$ cat src/rtl/csr_regfile.sv
// Machine-mode CSR register file at the tail of the ID->EX CSR path.
// EX commits read-modify-write commands (RW/RS/RC); ID reads combinationally with
// a same-cycle bypass of the committing write. Optional build macro CSR_COUNTERS_EN
// adds the 64-bit mcycle/minstret counters.
module csr_regfile #(
  parameter logic [31:0] HART_ID   = 32'd0,
  parameter logic [31:0] MTVEC_RST = 32'h0
) (
  input  logic        clk,
  input  logic        rst_n,
  input  logic [11:0] csr_read_addr_ID,
  output logic [31:0] csr_out_ID,
  output logic        csr_illegal_ID,
  input  logic [1:0]  Mask_func_EX,
  input  logic        csr_write_en_EX,
  input  logic [11:0] csr_dest_EX,
  input  logic [31:0] reg1_or_zimm_EX,
  input  logic        instr_retire
);

  localparam logic [11:0] AddrMstatus  = 12'h300;
  localparam logic [11:0] AddrMie      = 12'h304;
  localparam logic [11:0] AddrMtvec    = 12'h305;
  localparam logic [11:0] AddrMscratch = 12'h340;
  localparam logic [11:0] AddrMepc     = 12'h341;
  localparam logic [11:0] AddrMcause   = 12'h342;
  localparam logic [11:0] AddrMtval    = 12'h343;
  localparam logic [11:0] AddrMip      = 12'h344;
  localparam logic [11:0] AddrMhartid  = 12'hF14;
  localparam logic [11:0] AddrMcycle   = 12'hB00;
  localparam logic [11:0] AddrMcycleh  = 12'hB80;
  localparam logic [11:0] AddrMinstret = 12'hB02;
  localparam logic [11:0] AddrMinstreth = 12'hB82;

  localparam logic [31:0] MipWrMask = 32'h0000_0888;

  logic [31:0] mstatus_q, mstatus_d, mie_q, mie_d, mtvec_q, mtvec_d, mscratch_q, mscratch_d;
  logic [31:0] mepc_q, mepc_d, mcause_q, mcause_d, mtval_q, mtval_d, mip_q, mip_d;

  logic [31:0] rd_val, wr_old, wr_raw, wr_new;
  logic        rd_ok, wr_ok, commit;

`ifdef CSR_COUNTERS_EN
  logic [63:0] mcycle_q, mcycle_d, minstret_q, minstret_d;
`else
  logic unused_instr_retire;
  assign unused_instr_retire = instr_retire;
`endif

  // Decode the ID read address into stored value and legality.
  always_comb begin
    rd_val = 32'h0;
    rd_ok  = 1'b1;
    case (csr_read_addr_ID)
      AddrMstatus:   rd_val = mstatus_q;
      AddrMie:       rd_val = mie_q;
      AddrMtvec:     rd_val = mtvec_q;
      AddrMscratch:  rd_val = mscratch_q;
      AddrMepc:      rd_val = mepc_q;
      AddrMcause:    rd_val = mcause_q;
      AddrMtval:     rd_val = mtval_q;
      AddrMip:       rd_val = mip_q;
      AddrMhartid:   rd_val = HART_ID;
`ifdef CSR_COUNTERS_EN
      AddrMcycle:    rd_val = mcycle_q[31:0];
      AddrMcycleh:   rd_val = mcycle_q[63:32];
      AddrMinstret:  rd_val = minstret_q[31:0];
      AddrMinstreth: rd_val = minstret_q[63:32];
`endif
      default:       rd_ok  = 1'b0;
    endcase
  end

  // Decode the EX target: old value, writability, RMW result and per-CSR field mask.
  always_comb begin
    wr_old = 32'h0;
    wr_ok  = 1'b1;
    case (csr_dest_EX)
      AddrMstatus:   wr_old = mstatus_q;
      AddrMie:       wr_old = mie_q;
      AddrMtvec:     wr_old = mtvec_q;
      AddrMscratch:  wr_old = mscratch_q;
      AddrMepc:      wr_old = mepc_q;
      AddrMcause:    wr_old = mcause_q;
      AddrMtval:     wr_old = mtval_q;
      AddrMip:       wr_old = mip_q;
`ifdef CSR_COUNTERS_EN
      AddrMcycle:    wr_old = mcycle_q[31:0];
      AddrMcycleh:   wr_old = mcycle_q[63:32];
      AddrMinstret:  wr_old = minstret_q[31:0];
      AddrMinstreth: wr_old = minstret_q[63:32];
`endif
      default:       wr_ok  = 1'b0; // unimplemented or read-only (mhartid)
    endcase

    case (Mask_func_EX)
      2'b01:   wr_raw = reg1_or_zimm_EX;
      2'b10:   wr_raw = wr_old | reg1_or_zimm_EX;
      2'b11:   wr_raw = wr_old & ~reg1_or_zimm_EX;
      default: wr_raw = wr_old;
    endcase

    case (csr_dest_EX)
      AddrMepc:  wr_new = {wr_raw[31:2], 2'b00};
      AddrMtvec: wr_new = {wr_raw[31:2], 1'b0, wr_raw[0]};
      AddrMip:   wr_new = wr_raw & MipWrMask;
      default:   wr_new = wr_raw;
    endcase

    commit = csr_write_en_EX && (Mask_func_EX != 2'b00) && wr_ok;
  end

  // Read port with bypass of the write committing this cycle.
  always_comb begin
    csr_illegal_ID = ~rd_ok;
    csr_out_ID     = rd_val;
    if (commit && (csr_read_addr_ID == csr_dest_EX)) begin
      csr_out_ID = wr_new;
    end
  end

  // Next-state for the plain CSRs and counters; explicit writes beat increments per half.
  always_comb begin
    mstatus_d  = mstatus_q;
    mie_d      = mie_q;
    mtvec_d    = mtvec_q;
    mscratch_d = mscratch_q;
    mepc_d     = mepc_q;
    mcause_d   = mcause_q;
    mtval_d    = mtval_q;
    mip_d      = mip_q;
`ifdef CSR_COUNTERS_EN
    mcycle_d   = mcycle_q + 64'd1;
    minstret_d = instr_retire ? (minstret_q + 64'd1) : minstret_q;
`endif
    if (commit) begin
      case (csr_dest_EX)
        AddrMstatus:   mstatus_d  = wr_new;
        AddrMie:       mie_d      = wr_new;
        AddrMtvec:     mtvec_d    = wr_new;
        AddrMscratch:  mscratch_d = wr_new;
        AddrMepc:      mepc_d     = wr_new;
        AddrMcause:    mcause_d   = wr_new;
        AddrMtval:     mtval_d    = wr_new;
        AddrMip:       mip_d      = wr_new;
`ifdef CSR_COUNTERS_EN
        AddrMcycle:    mcycle_d[31:0]    = wr_new;
        AddrMcycleh:   mcycle_d[63:32]   = wr_new;
        AddrMinstret:  minstret_d[31:0]  = wr_new;
        AddrMinstreth: minstret_d[63:32] = wr_new;
`endif
        default: ;
      endcase
    end
  end

  // State registers with synchronous active-low reset taking priority over all updates.
  always_ff @(posedge clk) begin
    if (!rst_n) begin
      mstatus_q  <= 32'h0;
      mie_q      <= 32'h0;
      mtvec_q    <= MTVEC_RST;
      mscratch_q <= 32'h0;
      mepc_q     <= 32'h0;
      mcause_q   <= 32'h0;
      mtval_q    <= 32'h0;
      mip_q      <= 32'h0;
`ifdef CSR_COUNTERS_EN
      mcycle_q   <= 64'h0;
      minstret_q <= 64'h0;
`endif
    end else begin
      mstatus_q  <= mstatus_d;
      mie_q      <= mie_d;
      mtvec_q    <= mtvec_d;
      mscratch_q <= mscratch_d;
      mepc_q     <= mepc_d;
      mcause_q   <= mcause_d;
      mtval_q    <= mtval_d;
      mip_q      <= mip_d;
`ifdef CSR_COUNTERS_EN
      mcycle_q   <= mcycle_d;
      minstret_q <= minstret_d;
`endif
    end
  end

endmodule

$ cat config.mk
export PLATFORM = asap7
export DESIGN_NAME = csr_regfile
export DESIGN_NICKNAME = d
export VERILOG_FILES = /design/src/rtl/csr_regfile.sv
export SDC_FILE = /design/constraint.sdc
export NUM_CORES = 1
export LEC_CHECK = 0
export BUFFER_PORTS_ARGS = -buffer_cell BUFx2_ASAP7_75t_R
export CAP_MARGIN = 20
export CORE_ASPECT_RATIO = 1.25
export CORE_UTILIZATION = 50
export CORNER = BC
export DETAILED_ROUTE_END_ITERATION = 6
export GPL_ROUTABILITY_DRIVEN = 0
export GPL_TIMING_DRIVEN = 0
export HOLD_SLACK_MARGIN = 10.0
export PLACE_DENSITY = 0.72
export REMOVE_ABC_BUFFERS = 1
export SETUP_SLACK_MARGIN = 5.0
export SYNTH_ARGS = -nofsm -noshare
export SYNTH_HDL_FRONTEND = slang
export SYNTH_SLANG_ARGS = --single-unit
$ cat constraint.sdc
# times in ps, capacitances in fF
create_clock -name clk -period 235 [get_ports clk]
set_clock_uncertainty 5 [all_clocks]
set_input_delay 11.75 -clock clk [delete_from_list [all_inputs] [get_ports clk]]
set_output_delay 11.75 -clock clk [all_outputs]
set_load 5 [all_outputs]
Word-level counts from Yosys, hierarchy flattened
Index checks and enable logic that the tools add are counted.
W data, S select, Z words.

word-level totals
  register bits = 256
  bits of input ports = 62
  word-level logic and storage cells = 54

operators by class
  equal/unequal tests = 21
  multiplexer cells = 7
  bitwise gates (word level) = 4
  reductions and logical operators = 14

operators by type and width
  kind                    count
  $pmux W32 S8            2
  $eq A12 B10 Y1 const B  16
  $pmux W32 S3            2
  $and A32 B32 Y32        1
  $mux W32                1
  $not A32 Y32            1
  $or A32 B32 Y32         1
  $reduce_and A2 Y1       8
  $eq A12 B12 Y1          1
  $eq A12 B12 Y1 const B  1
  $reduce_or A9 Y1        1
  $reduce_or A8 Y1        1
  $eq A2 B2 Y1 const B    2
  $logic_and A1 B1 Y1     3
  $eq A2 B1 Y1 const B    1
  $mux W1                 2
  $reduce_bool A2 Y1      1
  $not A1 Y1              1

Longest topological paths before layout
Gate-level depths: netlist of run 1.

  word-level depth = 6
  mapped depth = 11
  gate-level depth less buffers = 7

Least setup slack after synthesis of run 1
OpenSTA, ideal clock, no wires.

  kind = input port to output port
  start = input port csr_dest_EX[7]
  end = output port csr_out_ID[30]
  data arrival time = 231.5 ps
  data required time = 218.2 ps
  slack = -13.3 ps
  stages = 9
  path buffers = 2
  path through = OR3x1 -> OR3x2 -> BUFx6f -> OR4x2 -> BUFx6f -> OA22x2 -> AND4x1 -> AOI211x1 -> OA21x2

between the ends
  word-level cells in the longest chain between the ends = 6
  elaborated cells between the ends (all ways) = 19
  those cells by class = 9 x eq/ne; 5 x mux; 2 x bitwise; 3 x reduce/logical

RTL lines
  element                                              RTL line  source
  start: declaration                                   16        input logic [11:0] csr_dest_EX,
  $eq A12 B10 Y1 (on tied branches)                    78, 103
  $pmux W32 S8 or $reduce_or A8 Y1 (tied branches)     n/a
  $and A32 B32 Y32, or another cell as far along       99        2'b11: wr_raw = wr_old & ~reg1_or_zimm_EX;
  $pmux W32 S3 or $logic_and A1 B1 Y1 (tied branches)  96, 110
  $pmux W32 S3 or $logic_and A1 B1 Y1 (tied branches)  103, 117
  $mux W32 (*)                                         117       if (commit && (csr_read_addr_ID == csr_dest_EX)) begin
  end: declaration                                     12        output logic [31:0] csr_out_ID,

Mark *: on every way between the ends. The rest lies on a longest branch, timed or not.

Worst setup path in the final report of run 1
  start = input port csr_dest_EX[7]
  end = output port csr_out_ID[11]

between the ends
  word-level cells in the longest chain between the ends = 6
  elaborated cells between the ends (all ways) = 19
  those cells by class = 9 x eq/ne; 5 x mux; 2 x bitwise; 3 x reduce/logical

RTL lines
  element                                              RTL line  source
  $eq A12 B10 Y1                                       78        case (csr_dest_EX)
  $pmux W32 S8 or $reduce_or A8 Y1 (tied branches)     n/a
  $and A32 B32 Y32, or another cell as far along       99
  $pmux W32 S3 or $logic_and A1 B1 Y1 (tied branches)  96, 110
  $pmux W32 S3 or $logic_and A1 B1 Y1 (tied branches)  103, 117
  $mux W32 (*)                                         117

Marks and branches as above.

==> impl_metrics.ini, run 1 <==
[timing]
rsz0062_at_grt = yes
setup_ws_ps = -36.1
relSlewSlack_pct = 52.8
setup_violations = 32
fin_tns_setup_ps = -979
drv_slew = 0
min_period_ps = 271
timing.fmax_ghz = 3.69
final_hold_viol_count = 0
tightest_slew_ps = 151
finalCritPeriodShare_pct = 115

[cts]
cts_buffers = 15
clkLatencyLatePin_ps = 66
cts_tree = built
clockBufferDepth = 3
htreeDepth = 1
cts-root-buf = BUFx8
cts.sinks = 256
clkTransAtPathRegs_ps = 15

[logic_synthesis]
synthFlopType = DFFHQNx1
netlist_area_um2 = 217
async_flop_share_pct = 0
ys_seq_area_share_pct = 34.3
ys_ff_latch = 256
synth.avg_cell_area_um2 = 0.122
yosysWarnings = 1
ys_types = 42
syn_inst = 1785

[die]
core-area_um2 = 431
floorplan.rows = 86
initial_core_util_pct = 50.4
fp.dieH_um = 25.3
ios = 95
die-area_um2 = 523
die_x_um = 20.7

[grt]
grt_pass1_vias = 16600
grt_max_degree = 55
grt_util_all_layers_pct = 16.1
grt_pass1_wl_mm = 10.2
overflow = 0

[drt]
via_per_inst = 9.09
dr.pass1.iters = 4
remaining_drc_errors = 0
num_vias = 19400
post_drt_wl_per_cell_um = 3.42
postRouteAntennaNets = 0
drt_iter0_markers = 615
wl_mm = 7.31

[min_path]
hold_path.class = in2reg
hold_depth = 7
worstHoldStart = reg1_or_zimm_EX[9]
hold_end = mtval_q[9]

[critical_path]
critPathMaxFanout = 8
cp-end-kind = primary output
critical_path_required_ps = 218
r2r_setup_slack_ps = 21
worstReg2RegStart = mscratch_q[16]
worst-setup-path-type = in2out
crit_path_start_kind = input pin
r2r-end = mtvec_q[16]
crit_arrival_ps = 254
cp-startpoint = csr_dest_EX[7]
worstRegToRegCells = 9

[finish]
final_cell_mix = DFFHQNx1 (256), INVx1 (237), AO21x1 (226)
multi_input_area_um2 = 124
fillers = 2098
final_common_cell = DFFHQNx1
areaGrowthSynthToFinish_pct = 16.0
drive_gt1_share_pct = 34.7
design_area_um2 = 252
nets = 2019
seq_area_um2 = 74.6
stdcell_count = 2137
antennaDiodeCount = 0

[status]
violations = negative setup slack
outcome = finished, violations left

[place]
numPortBuffers = 93
dpl_cell_area_um2 = 220
detailedPlace.worstSlack_ps = -273
dpl.hpwl_mm = 3.64
dpl.cell_count = 1902

[power_and_ir_drop]
vdd_drop_max_uv = 6830
cellPowerDensity_nw_per_um2 = 13100
report.power.total_mw = 3.32
p_leak_nw = 189

[run]
maxCapViolations = 0
-- state kept, by name, indices dropped and copies added, names as in the netlist --
| signal | flops |
|---|---|
| mie_q | 32 |
| mip_q | 32 |
| mtval_q | 32 |
| mepc_q | 32 |
| mscratch_q | 32 |
| mstatus_q | 32 |
| mtvec_q | 32 |
| mcause_q | 32 |
-- critical path, stage by stage --
cell,delay (ps)
BUFx6f,10
OR3x2,28
OR3x2,34
BUFx6f,19
OR4x2,35
BUFx6f,18
OA222x2,21
AND3x4,17
OR4x1,29
OAI21x1,8
BUFx3,18
-- worst max path at each step --
stage / cells after the start / slack (ps) / endpoint
after floorplan: 5 / -121 / mie_q[8]
after global placement: 5 / -367 / mtvec_q[31]
after detailed placement: 7 / -273 / mstatus_q[8]
after CTS: 10 / -34 / csr_out_ID[15]
after global routing: 11 / -38 / csr_out_ID[11]
final: 11 / -36 / csr_out_ID[11]
-- where the power goes --
group | internal (mW) | switching [mW] | total, mW
combinational | 0.162 | 0.212 | 0.375
sequential | 1.64 | 0.0000468 | 1.64
clock | 0.696 | 0.606 | 1.30
-- layout make-up --
| cell class | instances | area share, % |
|---|---|---|
| Multi-Input combinational cell | 1139 | 49.1 |
| Sequential cell | 256 | 29.6 |
| Timing Repair Buffer | 301 | 12.6 |
| Inverter | 244 | 4.32 |
| Clock buffer | 24 | 2.35 |
| Tap cell | 172 | 1.99 |
| Clock inverter | 1 | 0.0289 |
-- layer usage --
layer	global-route usage (%)	wire length, µm
M2	34.6	2110
M3	33.9	3540
M4	4.48	1280
M5	4.88	360
M6	0	8
M7	0	0
-- synthesized netlist by cell type (all sizes together) (6+ instances only) --
cell | number | area (µm²)
OR5 | 7 | 0.816
OAI22 | 52 | 7.58
AND2 | 33 | 2.89
AO32 | 13 | 1.52
AOI21 | 6 | 0.700
OA22 | 56 | 8.16
INV | 244 | 10.7
NAND2 | 38 | 3.32
OA211 | 23 | 2.68
NOR2 | 157 | 13.7
AO221 | 9 | 1.31
AO33 | 23 | 3.35
AND3 | 189 | 16.6
DFFHQN | 256 | 74.6
OA222 | 47 | 8.22
AO22 | 28 | 3.92
AND4 | 11 | 1.12
AO21 | 232 | 20.4
OR4 | 44 | 4.53
XOR2 | 14 | 2.25
XNOR2 | 19 | 3.05
BUF | 164 | 13.0
OR3 | 53 | 4.69
OA21 | 25 | 2.55
OR2 | 20 | 1.75
AOI211 | 9 | 1.57
-- through the flow --
| step | util, % | hold slack [ps] |
|---|---|---|
| 2_1_floorplan | - | 6.76 |
| 3_3_place_gp | 50.1 | 31.8 |
| 3_5_place_dp | 51.1 | 31.8 |
| 4_1_cts | 57.2 | 10.1 |
| 5_1_grt | 58.5 | 11.1 |
| 6_report | 58.5 | 10.7 |
-- logic make-up after synthesis --
| group | after synthesis | synth area share [%] |
|---|---|---|
| buffers and inverters | 408 | 10.9 |
| xor gates and xnor gates | 33 | 2.43 |
| AOI/OAI and AO/OA | 531 | 29.1 |
| DFF | 256 | 34.3 |
| and+or+nand+nor | 557 | 23.2 |
-- what timing repair did --
item / 4_1_cts / 5_1_grt
setup buffers: 77 / 43
endpoints found under the hold margin: 190 / 4
setup endpoints to repair: 286 / 97
resized for setup: 196 / 30
hold buffers: 64 / 4
pin swaps: 72 / 56
cloned: 23 / 1
Power figures use the tool's default switching activity.
==> inputs of run 2 (changes only) <==
Settings changed: HOLD_SLACK_MARGIN 10.0 to unset, SKIP_LAST_GASP set to 1, SLEW_MARGIN set to 20.
==> run 2 against run 1 <==
  * Combinational power fell by 2%
  * Design area is essentially flat
  * Wire length increased by 2.0%
  * Clock power increased by 5%
  * First-iteration DRC count down 11%
  * Maximum frequency is 0.45% higher
  * The run still ends with negative setup slack unresolved
  * Clock-buffer cell count fell by 2
  * Critical path depth unchanged
  * Utilization hardly changed
  * Sequential power about the same
  * Non-clock buffer count shrank 25
==> impl_metrics.ini, run 2 (synthesis results as in run 1) <==
[status]
outcome = finished, violations left
violations = negative setup slack

[finish]
antennaDiodeCount = 0
stdcell_count = 2121
fillers = 2120
drive_gt1_share_pct = 34.1
seq_area_um2 = 74.6
final_common_cell = DFFHQNx1
nets = 2003
final_cell_mix = DFFHQNx1 (256), INVx1 (238), AO21x1 (226)
multi_input_area_um2 = 125
areaGrowthSynthToFinish_pct = 16.0

[timing]
rsz0062_at_grt = yes
setup_violations = 33
tightest_slew_ps = 150
drv_slew = 0
setup_ws_ps = -34.9
min_period_ps = 270
fin_tns_setup_ps = -945
timing.hold.ws_ps = 0.0534
finalCritPeriodShare_pct = 115
relSlewSlack_pct = 53.0
timing.fmax_ghz = 3.71
final_hold_viol_count = 0

[drt]
wl_mm = 7.45
top_layer = M6
dr.pass1.iters = 5
drt_iter0_markers = 546
post_drt_wl_per_cell_um = 3.51
postRouteAntennaNets = 0
remaining_drc_errors = 0
via_per_inst = 9.18
m4_length_mm = 1.36
routed-wl-m3_mm = 3.62
wl_m2_mm = 2.09
num_vias = 19500

[min_path]
worstHoldStart = reg1_or_zimm_EX[10]
hold_depth = 4
hold_path.class = in2reg
hold_end = mepc_q[10]

[cts]
clkLatencyLatePin_ps = 65
cts_tree = built
cts.sinks = 256
clkTransAtPathRegs_ps = 14
clockBufferDepth = 3
cts_buffers = 15
cts-root-buf = BUFx8
htreeDepth = 1

[die]
floorplan.rows = 86
core-area_um2 = 431
ios = 95
die-area_um2 = 523
fp.dieH_um = 25.3
initial_core_util_pct = 50.4
die_x_um = 20.7

[critical_path]
worst-setup-path-type = in2out
cp.depth = 11
r2r_setup_slack_ps = 6
cp_cell_sequence = BUFx6f > OR3x2 > OR3x2 > BUFx6f > OR4x2 > BUFx6f > OA22x2 > NAND2x1 > OA211x2 > OA21x2 > BUFx6f
cp_top_family = simple AND/OR/NAND/NOR gates
critical_path_required_ps = 218
crit_path_start_kind = input pin
cp-end-kind = primary output
max_stage_delay_ps = 34
critPathMaxFanout = 8
worstReg2RegStart = mscratch_q[16]
crit_arrival_ps = 253
worstRegToRegCells = 9
r2r-end = mie_q[16]
critPathBufInv = 4
critPathSlowestCell = OR4x2
cp_common_cell = BUFx6f

[grt]
grt_pass1_wl_mm = 10.2
grt_max_degree = 63
grt_pass1_vias = 16700
grt_util_all_layers_pct = 16.1
overflow = 0

[place]
dpl.cell_count = 1898
dpl.hpwl_mm = 3.59
numPortBuffers = 93

[power_and_ir_drop]
vdd_drop_max_uv = 5970
cellPowerDensity_nw_per_um2 = 13300
p_leak_nw = 190

[run]
maxCapViolations = 0
run 2: layout make-up:
cell class / count / share of cell area (%)
Clock buffer: 22 / 2.40
Clock inverter: 3 / 0.116
Sequential cell: 256 / 29.6
Inverter: 244 / 4.29
Multi-Input combinational cell: 1148 / 49.6
Tap cell: 172 / 1.99
Timing Repair Buffer: 276 / 12.0
run 2: power by group:
| part | switching (mW) | total (mW) | internal (mW) |
|---|---|---|---|
| combinational | 0.210 | 0.366 | 0.156 |
| clock | 0.623 | 1.36 | 0.734 |
| sequential | 0.0000470 | 1.64 | 1.64 |
run 2: timing repair:
action / CTS / global route
pin swaps: 70 / 56
resized for setup: 172 / 62
endpoints found under the hold margin: 71 / 2
gates cloned: 27 / 7
setup buffers: 90 / 54
hold buffers: 18 / 3
endpoints found under the setup margin: 286 / 99
run 2: metrics by stage:
step                util, %  setup WS [ps]  instance area (µm²)  power, mW
finish                 58.5          -34.9                  252       3.36
global route           58.5          -35.2                  252       3.40
CTS                    56.6          -39.3                  244       3.32
detailed placement     50.8           -275                  219       1.98
global placement       50.1           -367                  216       1.96
floorplan                 -           -121                  204       1.86
run 2: worst reg2reg max path: cells and delay by family (launching register included):
| kind | cells | stage delay, ps |
|---|---|---|
| compound gates | 3 | 51 |
| buf+inv | 2 | 30 |
| flops | 1 | 39 |
| simple gates | 4 | 98 |
run 2: worst max-delay path by stage:
stage,start,slack [ps],end
3_3_place_gp,rst_n,-367,mtvec_q[31]
3_5_place_dp,Mask_func_EX[1],-275,mstatus_q[8]
2_1_floorplan,csr_dest_EX[7],-121,mie_q[8]
4_1_cts,csr_dest_EX[3],-39,csr_out_ID[7]
5_1_grt,csr_dest_EX[7],-35,csr_out_ID[10]
6_report,csr_dest_EX[7],-35,csr_out_ID[10]
run 2: per-layer routing:
| metal | GRT usage [%] | vias up |
|---|---|---|
| M2 | 33.9 | 10200 |
| M4 | 5.09 | 385 |
| M3 | 34.3 | 2207 |
| M6 | 0 | 0 |
| M5 | 5.00 | 14 |
| M7 | 0 | - |
| M1 | - | 6648 |
